--- src/rtl/insn_fetch_unit.sv ---
// insn_fetch_unit: PC, single-outstanding fetch to the L1 I-cache,
// and a small instruction FIFO feeding decode; redirects flush it.
module insn_fetch_unit #(
  parameter int                    ADDR_WIDTH  = 32,
  parameter int                    QUEUE_DEPTH = 4,
  parameter logic [ADDR_WIDTH-1:0] RESET_PC    = '0,
  parameter logic [7:0]            CORE_ID     = 8'd0
) (
  input  logic                  clk,
  input  logic                  reset,
  output logic                  req_valid,
  input  logic                  req_ready,
  output logic [ADDR_WIDTH-1:0] req_address,
  output logic [7:0]            req_source,
  input  logic                  resp_valid,
  output logic                  resp_ready,
  input  logic [ADDR_WIDTH-1:0] resp_address,
  input  logic [63:0]           resp_payload,
  input  logic                  redirect_valid,
  input  logic [ADDR_WIDTH-1:0] redirect_pc,
  output logic                  insn_valid,
  input  logic                  insn_ready,
  output logic [ADDR_WIDTH-1:0] insn_pc,
  output logic [63:0]           insn_word,
  output logic                  fetch_stall,
  output logic                  fetch_error
);

  localparam int            PW      = $clog2(QUEUE_DEPTH);
  localparam logic [PW:0]   LP_FULL = (PW+1)'(QUEUE_DEPTH);

  typedef enum logic {
    S_FETCH,
    S_WAIT
  } state_t;

  state_t                r_state;
  state_t                w_state_nx;
  logic [ADDR_WIDTH-1:0] r_pc;
  logic [ADDR_WIDTH-1:0] w_pc_nx;
  logic [ADDR_WIDTH-1:0] r_exp;
  logic [ADDR_WIDTH-1:0] w_exp_nx;
  logic                  r_discard;
  logic                  w_discard_nx;
  logic                  r_err;
  logic                  w_err_set;
  logic                  w_push;
  logic                  w_pop;
  logic                  w_full;
  logic                  w_issue;
  logic                  w_rsp;
  logic [ADDR_WIDTH-1:0] w_redir_pc;
  logic                  w_unused;

  logic [PW-1:0]         r_head;
  logic [PW-1:0]         r_tail;
  logic [PW:0]           r_count;
  logic [ADDR_WIDTH-1:0] r_q_pc   [QUEUE_DEPTH];
  logic [63:0]           r_q_word [QUEUE_DEPTH];

  assign w_full      = (r_count == LP_FULL);
  assign req_valid   = !reset && (r_state == S_FETCH) && !w_full;
  assign w_issue     = req_valid && req_ready;
  assign resp_ready  = !reset && (r_state == S_WAIT);
  assign w_rsp       = resp_ready && resp_valid;
  assign fetch_stall = !reset && (r_state == S_FETCH)
                       && (w_full || !req_ready);
  assign req_address = r_pc;
  assign req_source  = CORE_ID;
  assign fetch_error = r_err;

  assign insn_valid  = (r_count != '0);
  assign insn_pc     = insn_valid ? r_q_pc[r_head] : '0;
  assign insn_word   = insn_valid ? r_q_word[r_head] : '0;
  // A redirect flushes the queue, so a same-cycle pop is void.
  assign w_pop       = insn_valid && insn_ready && !redirect_valid;

  assign w_redir_pc  = {redirect_pc[ADDR_WIDTH-1:3], 3'b000};
  assign w_unused    = ^redirect_pc[2:0];

  // Next-state: fetch/wait sequencing, redirect overrides everything.
  always_comb begin
    w_state_nx   = r_state;
    w_pc_nx      = r_pc;
    w_exp_nx     = r_exp;
    w_discard_nx = r_discard;
    w_push       = 1'b0;
    w_err_set    = 1'b0;
    unique case (r_state)
      S_FETCH: begin
        if (w_issue) begin
          w_pc_nx    = r_pc + ADDR_WIDTH'(8);
          w_exp_nx   = r_pc;
          w_state_nx = S_WAIT;
        end
      end
      S_WAIT: begin
        if (w_rsp) begin
          w_state_nx = S_FETCH;
          if (r_discard) begin
            w_discard_nx = 1'b0;
          end else if (resp_address != r_exp) begin
            w_err_set = 1'b1;
            w_pc_nx   = r_exp;
          end else begin
            w_push = 1'b1;
          end
        end
      end
      default: ;
    endcase
    if (redirect_valid) begin
      w_pc_nx   = w_redir_pc;
      w_push    = 1'b0;
      w_err_set = 1'b0;
      if (r_state == S_WAIT) begin
        if (w_rsp) begin
          w_state_nx   = S_FETCH;
          w_discard_nx = 1'b0;
        end else begin
          w_state_nx   = S_WAIT;
          w_discard_nx = 1'b1;
        end
      end else if (w_issue) begin
        // The issued request cannot be retracted; drop its reply.
        w_state_nx   = S_WAIT;
        w_discard_nx = 1'b1;
      end else begin
        w_state_nx = S_FETCH;
      end
    end
  end

  // Control state register with sticky error flag.
  always_ff @(posedge clk) begin
    if (reset) begin
      r_state   <= S_FETCH;
      r_pc      <= RESET_PC;
      r_exp     <= '0;
      r_discard <= 1'b0;
      r_err     <= 1'b0;
    end else begin
      r_state   <= w_state_nx;
      r_pc      <= w_pc_nx;
      r_exp     <= w_exp_nx;
      r_discard <= w_discard_nx;
      r_err     <= r_err | w_err_set;
    end
  end

  // FIFO pointers and occupancy; flushed on reset or redirect.
  always_ff @(posedge clk) begin
    if (reset || redirect_valid) begin
      r_head  <= '0;
      r_tail  <= '0;
      r_count <= '0;
    end else begin
      if (w_push) r_tail <= r_tail + PW'(1);
      if (w_pop)  r_head <= r_head + PW'(1);
      unique case ({w_push, w_pop})
        2'b10:   r_count <= r_count + (PW+1)'(1);
        2'b01:   r_count <= r_count - (PW+1)'(1);
        default: r_count <= r_count;
      endcase
    end
  end

  // FIFO storage write at the tail.
  always_ff @(posedge clk) begin
    if (w_push) begin
      r_q_pc[r_tail]   <= r_exp;
      r_q_word[r_tail] <= resp_payload;
    end
  end

endmodule

--- config.mk ---
export PLATFORM = asap7
export DESIGN_NAME = insn_fetch_unit
export DESIGN_NICKNAME = d
export VERILOG_FILES = /design/src/rtl/insn_fetch_unit.sv
export SDC_FILE = /design/constraint.sdc
export NUM_CORES = 1
export LEC_CHECK = 0
export BUFFER_PORTS_ARGS = -buffer_cell BUFx3_ASAP7_75t_R
export CELL_PAD_IN_SITES_DETAIL_PLACEMENT = 0
export CELL_PAD_IN_SITES_GLOBAL_PLACEMENT = 2
export CORE_AREA = 1 1 28.8 29
export CORNER = TC
export CTS_BUF_LIST = BUFx2_ASAP7_75t_R
export CTS_CLUSTER_DIAMETER = 20
export CTS_CLUSTER_SIZE = 16
export DETAILED_ROUTE_END_ITERATION = 12
export DIE_AREA = 0 0 29.8 30
export HOLD_SLACK_MARGIN = 5.0
export PLACE_DENSITY = 0.93
export SLEW_MARGIN = 10
export SYNTH_ARGS = -nofsm -noshare
export SYNTH_HDL_FRONTEND = slang
export SYNTH_SLANG_ARGS = --single-unit
--- constraint.sdc ---
# times in ps, capacitances in fF
create_clock -name clk -period 1080 [get_ports clk]
set_input_delay 54 -clock clk [delete_from_list [all_inputs] [get_ports clk]]
set_output_delay 54 -clock clk [all_outputs]
set_load 1 [all_outputs]
Word-level counts from Yosys, hierarchy flattened
Memory sizes are Yosys's and may differ from the RTL's. A register that Yosys moved wholly into a read port is not among the register bits.
Cells that the tools add are included.
{"block": "word_totals", "reg_bits": 74, "mem_bits_rw": 384, "inputBits": 134, "out_inout_bits": 141, "elab_cells": 85, "mem_count": 2}
{"memory": "r_q_word", "words": 4, "word_bits": 64, "read_ports": 1, "rd_ports_with_merged_regs": 1, "wr": 1, "line_no": "59", "text": "logic [63:0] r_q_word [QUEUE_DEPTH];"}
{"memory": "r_q_pc", "words": 4, "word_bits": 32, "read_ports": 1, "rd_ports_with_merged_regs": 1, "wr": 1, "line_no": "58", "text": "logic [ADDR_WIDTH-1:0] r_q_pc [QUEUE_DEPTH];"}
{"block": "classes", "n_addsub": 5, "n_eq_ne": 12, "mux": 35, "bitwise_logic": 2, "reduce_logical": 20}
{"cell": "two-way mux 32 bit", "count": 6}
{"cell": "two-way mux 64 bit", "count": 1}
{"cell": "case mux 32 bit (2 select lines)", "count": 1}
{"cell": "adder 32 x 4 -> 32 bit, second input constant", "count": 1}
{"cell": "inequality test 32 bit", "count": 1}
{"cell": "two-way mux 1 bit", "count": 21}
{"cell": "logical AND 1 bit", "count": 8}
{"cell": "two-way mux 2 bit", "count": 4}
{"cell": "AND reduction 4 bit", "count": 2}
{"cell": "inequality test 3 x 2 -> 1 bit, second input constant", "count": 2}
{"cell": "inequality test 3 bit, second input constant", "count": 2}
{"cell": "case mux 3 bit (2 select lines)", "count": 1}
{"cell": "adder 2 x 1 -> 2 bit, second input constant", "count": 2}
{"cell": "zero test 1 bit", "count": 4}
{"cell": "inequality test 2 x 1 -> 1 bit, second input constant", "count": 2}
{"cell": "inequality test 2 bit, second input constant", "count": 2}
{"cell": "adder 3 x 1 -> 3 bit, second input constant", "count": 1}
{"cell": "== test 3 bit, second input constant", "count": 1}
{"cell": "nonzero test 3 bit", "count": 1}
{"cell": "subtractor 3 x 1 -> 3 bit, second input constant", "count": 1}
{"cell": "== test 2 x 1 -> 1 bit, second input constant", "count": 1}
{"cell": "== test 2 bit, second input constant", "count": 1}
{"cell": "logical OR 1 bit", "count": 2}
{"cell": "case mux 1 bit (2 select lines)", "count": 1}
{"cell": "5 further kinds", "count": 5}

Logic depth before layout (Yosys ltp)
Gate-level depths: netlist (run 1).
{"block": "logic_depth", "depth_word": 8, "mapped_depth": 12, "depth_no_buf": 7}

Least setup slack after synthesis (run 1)
Ideal clock, no wire load.
{"block": "synth_path", "kind": "reg2reg", "start": "register r_exp[29]", "end": "memory r_q_word[0][53]", "setup_ps": 17.5, "t_arrival_ps": 401.4, "t_required_ps": 1062.5, "path_slack_ps": 661.1, "path_stages_with_launch": 12, "n_path_buf": 4, "period_less_slack_ps": 418.9, "cell_sequence": "DFFHQNx1 -> XNOR2x2 -> OR4x1 -> OR5x1 -> OR4x1 -> BUFx3 -> OR4x1 -> BUFx6f -> BUFx12f -> BUFx6f -> NAND2x1 -> OA21x2"}
{"block": "synth_between", "elab_chain_cells": 8}
{"item": "start: declaration", "line_no": "41", "text": "logic [ADDR_WIDTH-1:0] r_exp;"}
{"item": "start signal: assignment", "line_no": "145", "text": "r_exp <= w_exp_nx;"}
{"item": "inequality test 32 bit", "line_no": "102", "text": "end else if (resp_address != r_exp) begin"}
{"item": "two-way mux 1 bit", "line_no": "102"}
{"item": "two-way mux 1 bit", "line_no": "100", "text": "if (r_discard) begin"}
{"item": "two-way mux 1 bit", "line_no": "98", "text": "if (w_rsp) begin"}
{"item": "two-way mux 1 bit", "line_no": "89", "text": "unique case (r_state)"}
{"item": "two-way mux 1 bit", "line_no": "112", "text": "if (redirect_valid) begin"}
{"item": "two-way mux 1 bit", "line_no": "170", "text": "if (w_push) begin"}
{"item": "two-way mux 1 bit (implied by the code)", "line_no": "172", "text": "r_q_word[r_tail] <= resp_payload;"}
{"item": "end: declaration", "line_no": "59"}
Every way passes these cells.

Worst setup path in the final report (run 1)
{"block": "layout_path", "start": "register r_exp[4]", "end": "memory r_q_word[3][63]"}
Same word-level chain as after synthesis.

==> out/qor.csv, run 1 <==
stage,metric,value,unit
power_and_ir_drop,peakVddDrop,0.783,mV
finish,final_area,377,um^2
setup_path,path_cells,"XNOR2x1, OR4x1, OR5x1, OR4x1, OR4x1, BUFx6f, NAND2x1, OA21x2, BUFx2",
cts,cts_setup_buffers,0,
synthesis,synth_cells,2566,
grt,grt_max_degree,153,
timing,hold_viol_final,0,
timing,finalCritPeriodShare,64.0,%
cts,clkTransAtPathRegs,54,ps
setup_path,startpoint_type,register,
setup_path,path_max_fanout,104,
power_and_ir_drop,power.leakage,408,nW
timing,fmaxAchievable,1.45,GHz
finish,layout-drive-gt1-share,51.6,%
route,firstDrtPassIters,4,
power_and_ir_drop,power,0.789,mW
route,wl,7400,um
floorplanning,coreArea,772,um^2
status,outcome,finished with violations,
setup_path,critPathBufInv,2,
grt,grt_usage,9.82,%
cts,insertion_delay,111,ps
grt,gr-total-overflow,0,
synthesis,synth_warnings,1,
floorplanning,ios,275,
synthesis,synth_cell_types,32,
finish,n_fill_cell,3791,
synthesis,ys_seq_elements,460,
timing,slew_headroom,-56.5,%
setup_path,cp_slowest_cell,DFFHQNx1,
status,violations,max-slew violations,
cts,clock_sinks,460,
route,ant_nets,0,
setup_path,critPathCaptureType,register,
cts,cts_tree,built,
place,portBuffers,263,
timing,period_minus_slack,691,ps
timing,setup_tns,0,ps
finish,num_antenna_cells,0,
timing,fin_skew,13.8,ps
grt,grt_pass1_wl,11600,um
setup_path,worst-setup-path-type,reg2reg,
cts,cts_root_buf,BUFx2,
route,wl_per_cell,2.21,um
setup_path,cp_top_family,simple AND/OR/NAND/NOR gates,
route,via_count,23733,
run,drv_cap,0,
floorplanning,initial_utilization,42.6,%
finish,nets,3211,
place,dp_hpwl,4480,um
grt,first_global_vias,22469,
timing,drv_slew,74,
timing,worstMarginPinSlew,501,ps
route,via_per_inst,7.10,
floorplanning,dieArea,894,um^2
floorplanning,core.rowCount,103,
cts,cts_buffer_depth,3,
setup_path,critPathMaxStageDelay,105,ps
timing,rsz0062_at_grt,no,
cts,cts_buffers,34,
floorplanning,fp.dieW,29.8,um
place,place.gp.congestion,0.545,
finish,synthToLayoutAreaGrowth,14.8,%
min_path,hold_path_class,in2reg,
place,post_dp_cell_area,343,um^2
synthesis,syn-cell-area,328,um^2
setup_path,crit_path_frequent_cell,OR4x1,
synthesis,yosysSeqAreaShare,40.8,%
setup_path,worstPathRequired,1174,ps
floorplanning,die_y,30,um
route,drc,0,
power_and_ir_drop,powerDensity,2090,mW/mm^2
route,drtIter0Drc,382,
timing,setup_viol_count_final,0,
setup_path,crit_arrival,785,ps
cts,cts_max_level,2,
synthesis,syn_avg_cell_area,0.128,um^2
final timing paths:
path              slack [ps]  depth (start not counted)                      endpoint                startpoint
setup / recovery         389                          9     r_q_word[3][63]$_DFFE_PP_     r_exp[4]$_SDFFE_PP0P_
hold / removal            23                          5  req_address[13]$_SDFFE_PP0P_           redirect_pc[13]
setup reg to reg         389                          9     r_q_word[3][63]$_DFFE_PP_     r_exp[4]$_SDFFE_PP0P_
hold reg to reg           63                          2      r_q_word[3][3]$_DFFE_PP_  r_q_word[3][3]$_DFFE_PP_
synthesized netlist by cell type (all sizes together):
master,instances,share of area (%)
NAND2,505,13
DFFHQN,460,41
OA21,394,12
OA211,251,8.9
INV,242,3.2
BUF,231,5.6
AND2,142,3.8
AOI21,119,4.2
XNOR2,51,2.5
AO21,32,0.85
OR3,23,0.61
OAI21,19,0.67
OR4,19,0.59
NOR2,18,0.48
AND3,15,0.40
OR2,15,0.40
AO32,8,0.28
OR5,6,0.21
AO221,5,0.22
AND4,2,0.062
AOI211,2,0.11
NOR3,2,0.098
AND5,1,0.036
AO22,1,0.040
OAI22,1,0.044
TIELO,1,0.013
XOR2,1,0.049
registers in the layout, summed over array words and instances, names as in the netlist, named ones only:
signal / cells
r_q_word: 256
r_q_pc: 128
r_exp: 32
req_address: 32
r_count: 3
r_head: 2
r_tail: 2
fetch_error: 1
r_discard: 1
r_state: 1
placed cells by master, fill, tap and decap left out, types with 5 or more instances in the layout:
cell      count
NAND2x1     505
BUFx2       459
DFFHQNx1    457
OA21x2      394
BUFx3       276
OA211x2     251
INVx1       240
AND2x2      142
AOI21x1     119
XNOR2x2      40
AO21x1       32
OR3x1        23
OAI21x1      19
OR4x1        19
NOR2x1       18
AND3x1       15
OR2x2        15
XNOR2x1      11
AO32x1        8
TIELOx1       8
OR5x1         6
AO221x1       5
power by group:
part | internal (mW) | total [mW] | switching (mW)
Combinational | 0.0495 | 0.0817 | 0.0318
Sequential | 0.504 | 0.516 | 0.0115
Clock | 0.0405 | 0.192 | 0.151
Total | 0.594 | 0.789 | 0.195
worst register-to-register path, stage delays in order, from the launching register on:
cell	delay [ps]
DFFHQNx1	105
XNOR2x1	39
OR4x1	43
OR5x1	61
OR4x1	76
OR4x1	56
BUFx6f	35
NAND2x1	209
OA21x2	31
BUFx2	21
kinds of logic after synthesis:
family / after synthesis / synth area share (%)
XOR/XNOR: 52 / 2.59
buffers and inverters: 473 / 8.84
AO/OA/AOI/OAI: 832 / 27.6
other: 1 / 0.0133
AND/OR/NAND/NOR: 748 / 20.1
flip-flops: 460 / 40.8
final cells by class:
type	count	area, um^2	share of cell area, %
sequential	460	134	35.6
clock buffer	43	3.13	0.831
multi-input combinational	1632	165	43.8
inverter	242	10.6	2.82
tap	258	7.52	2.00
tie	8	0.350	0.0928
clock inverter	1	0.0729	0.0193
timing repair buffer	699	55.9	14.8
metrics by stage:
step / hold WS [ps] / instances / setup WS (ps) / util [%]
2_1_floorplan: 63.1 / 2573 / 661 / -
3_3_place_gp: 63.9 / 2882 / 482 / 44.4
3_5_place_dp: 64.5 / 2882 / 475 / 44.4
4_1_cts: 5.18 / 3321 / 413 / 48.6
5_1_grt: 5.21 / 3343 / 367 / 48.8
6_report: 23.5 / 3343 / 389 / 48.8
routing by layer:
layer  routed length [um]  GRT usage, %  share of wire (%)
M7                      0             0                  0
M6                      3             0              0.041
M5                    177          1.63                2.4
M4                    620          2.82                8.4
M3                   3640          20.6                 49
M2                   2960          22.6                 40
timing repair:
item	4_1_cts	5_1_grt
hold buffers	395	21
endpoints found under the hold margin	296	39
resized for setup	0	0
(Power assumes the default switching activity.)
==> run 2, diff against run 1 <==
--- a/config.mk
+++ b/config.mk
@@ -8,15 +8,15 @@
 export BUFFER_PORTS_ARGS = -buffer_cell BUFx3_ASAP7_75t_R
 export CELL_PAD_IN_SITES_DETAIL_PLACEMENT = 0
 export CELL_PAD_IN_SITES_GLOBAL_PLACEMENT = 2
-export CORE_AREA = 1 1 28.8 29
+export CORE_AREA = 1 1 29.8 30
 export CORNER = TC
 export CTS_BUF_LIST = BUFx2_ASAP7_75t_R
 export CTS_CLUSTER_DIAMETER = 20
 export CTS_CLUSTER_SIZE = 16
 export DETAILED_ROUTE_END_ITERATION = 12
-export DIE_AREA = 0 0 29.8 30
+export DIE_AREA = 0 0 30.8 31
 export HOLD_SLACK_MARGIN = 5.0
-export PLACE_DENSITY = 0.93
+export PLACE_DENSITY = 0.88
 export SLEW_MARGIN = 10
 export SYNTH_ARGS = -nofsm -noshare
 export SYNTH_HDL_FRONTEND = slang
==> constraint.sdc (replaced) <==
# times in ps, capacitances in fF
create_clock -name clk -period 661 [get_ports clk]
set_input_delay 33.05 -clock clk [delete_from_list [all_inputs] [get_ports clk]]
set_output_delay 33.05 -clock clk [all_outputs]
set_load 1 [all_outputs]
==> out/qor.csv, run 2 (synthesis results as in run 1) <==
stage,metric,value,unit,change
finish,regMostFlops,r_q_word,,
setup_path,cp_slowest_cell,DFFHQNx1,,
floorplanning,dieArea,955,um^2,+6.8%
cts,cts_max_level,2,,unchanged
finish,final_area,388,um^2,+2.8%
run,drv_cap,0,,unchanged
finish,num_antenna_cells,0,,unchanged
setup_path,reg2reg_depth,9,,unchanged
timing,rsz0062_at_grt,no,,
route,drc,0,,unchanged
power_and_ir_drop,peakVddDrop,1.14,mV,+45%
power_and_ir_drop,power,1.30,mW,+65%
setup_path,r2r_start,r_exp[4]$_SDFFE_PP0P_,,
setup_path,r2r_end,r_q_word[2][49]$_DFFE_PP_,,
floorplanning,initial_utilization,39.6,%,-3.0 points
grt,grt_max_degree,100,,-35%
finish,largestRegisters,"r_q_word (256), r_q_pc (128)",,
finish,final_common_cell,BUFx2,,
route,wl_per_cell,2.20,um,-0.64%
place,place_ws,119,ps,-356 ps
grt,grt_usage,9.45,%,-0.37 points
power_and_ir_drop,seq_power_share,64.7,%,-0.7 points
setup_path,rrSetupSlack,59,ps,-329 ps
power_and_ir_drop,switching_power,0.325,mW,+67%
route,wl,7670,um,+3.7%
cts,clkTransAtPathRegs,61,ps,+7 ps
timing,drv_slew,0,,-100%
finish,largest_reg_flops,256,,unchanged
floorplanning,die_y,31,um,+3.3%
timing,fin_skew,17.4,ps,+3.52 ps
min_path,min_to,req_address[15]$_SDFFE_PP0P_,,
grt,gr-total-overflow,0,,unchanged
route,ant_nets,0,,unchanged
place,dp_cells,2914,,+1.1%
timing,setup_tns,0,ps,unchanged
setup_path,crit_arrival,701,ps,-85 ps
place,place.gp.congestion,0.547,,+0.40%
power_and_ir_drop,pwr-share-clk,24.0,%,-0.3 points
cts,cts_tree,built,,
timing,finalWorstSetupSlack,59.2,ps,-329 ps
route,firstDrtPassIters,4,,unchanged
finish,nets,3349,,+4.3%
cts,cts_buffer_depth,3,,unchanged
finish,layout_common_cells,"573 x BUFx2, 505 x NAND2x1, 457 x DFFHQNx1, 394 x OA21x2, 289 x BUFx3",,
place,post_dp_cell_area,346,um^2,+0.78%
power_and_ir_drop,powerDensity,3360,mW/mm^2,+60%
setup_path,critPathCaptureType,register,,
cts,clock_sinks,460,,unchanged
route,via_count,24142,,+1.7%
setup_path,startpoint_type,register,,
power_and_ir_drop,p_int,0.977,mW,+64%
cts,cts_buffers,34,,unchanged
place,portBuffers,263,,unchanged
finish,layout-drive-gt1-share,53.6,%,+2.0 points
setup_path,critPathMaxStageDelay,103,ps,-2 ps
timing,setup_viol_count_final,0,,unchanged
setup_path,worstPathRequired,760,ps,-414 ps
timing,finalCritPeriodShare,91.1,%,+27 points
setup_path,path_max_fanout,83,,-20%
setup_path,path_cells,"XNOR2x1, OR4x1, OR5x1, OR4x1, OR4x1, BUFx10, NAND2x1, OA21x2, BUFx2",,
route,via_per_inst,6.92,,-2.5%
place,dp_hpwl,4670,um,+4.2%
setup_path,crit_path_frequent_cell,OR4x1,,
cts,insertion_delay,115,ps,+3 ps
power_and_ir_drop,swShare,24.9,%,+0.27 points
min_path,hp-start,redirect_pc[15],,
timing,fmaxAchievable,1.66,GHz,+15%
cts,cts_root_buf,BUFx2,,
floorplanning,core.rowCount,107,,+3.9%
finish,final_core_util,46.7,%,-2.1 points
floorplanning,ios,275,,unchanged
timing,period_minus_slack,602,ps,-89.6 ps
finish,synthToLayoutAreaGrowth,18.0,%,
setup_path,worst-setup-path-type,reg2reg,,
grt,first_global_vias,22790,,+1.4%
grt,grt_pass1_wl,11800,um,+2.2%
status,outcome,finished clean,,
min_path,holdPathStages,8,,+3
route,drtIter0Drc,352,,-7.9%
power_and_ir_drop,power.leakage,422,nW,+3.3%
min_path,hold_path_class,in2reg,,
floorplanning,coreArea,830,um^2,+7.5%
floorplanning,fp.dieW,30.8,um,+3.4%
timing,worstMarginPinSlew,275,ps,-226 ps
timing,fin_hold_ws,18.9,ps,-4.60 ps
cts,cts_resized,0,,unchanged
power_and_ir_drop,combinationalPowerShare,11.3,%,+1.0 points
finish,fin_cells,3489,,+4.4%
timing,slew_headroom,13.9,%,+70 points
timing,hold_viol_final,0,,unchanged
-- run 2: cell types whose count changed in the layout (fill, tap and decap cells not counted) --
cell	change
BUFx24	-1
INVx2	+1
BUFx10	-1
BUFx6f	+10
BUFx3	+13
BUFx2	+114
-- run 2: cell type report --
class	instances	area, um^2
clock buffer	40	2.92
fill	4143	442
timing repair buffer	837	66.4
multi-input combinational	1632	165
tap	268	7.81
clock inverter	2	0.131
tie	8	0.350
inverter	242	10.6
sequential	460	134
-- run 2: power by group through the flow --
| stage | registers (mW) | logic, mW | clock network, mW |
|---|---|---|---|
| CTS | 0.843 | 0.144 | 0.320 |
| global route | 0.845 | 0.153 | 0.343 |
| finish | 0.843 | 0.147 | 0.312 |
| detailed placement | 0.880 | 0.0967 | 0 |
| floorplan | 0.867 | 0.0740 | 0 |
| global placement | 0.880 | 0.0963 | 0 |
-- run 2: routing by layer --
metal  global-route usage (%)  vias to the layer above  wire (um)
M5                       1.39                        0        148
M6                          0                        0          0
M3                       19.9                     1096       3770
M7                          0                        -          0
M4                       2.25                      166        637
M2                       22.2                    13157       3120
M1                          -                     9723          -
-- run 2: how the worst max path moves through the flow --
stage,startpoint,to
2_1_floorplan,r_exp[29]$_SDFFE_PP0P_,r_q_word[0][53]$_DFFE_PP_
3_3_place_gp,r_exp[4]$_SDFFE_PP0P_,r_q_word[0][23]$_DFFE_PP_
3_5_place_dp,r_exp[25]$_SDFFE_PP0P_,r_q_word[0][38]$_DFFE_PP_
4_1_cts,r_exp[4]$_SDFFE_PP0P_,r_q_word[0][23]$_DFFE_PP_
5_1_grt,r_exp[22]$_SDFFE_PP0P_,r_q_word[2][45]$_DFFE_PP_
6_report,r_exp[4]$_SDFFE_PP0P_,r_q_word[2][49]$_DFFE_PP_
-- run 2: what timing repair did --
item                      in CTS  in global routing
hold endpoints to repair     309                 23
setup buffers                  0                  0
hold buffers                 516                 17
-- run 2: worst max-delay path: cells and delay by family, from the launching register on --
kind	cells	cell delay (ps)
flops	1	103
buf+inv	2	54
compound gates	1	29
simple gates	5	281
xor+xnor	1	39
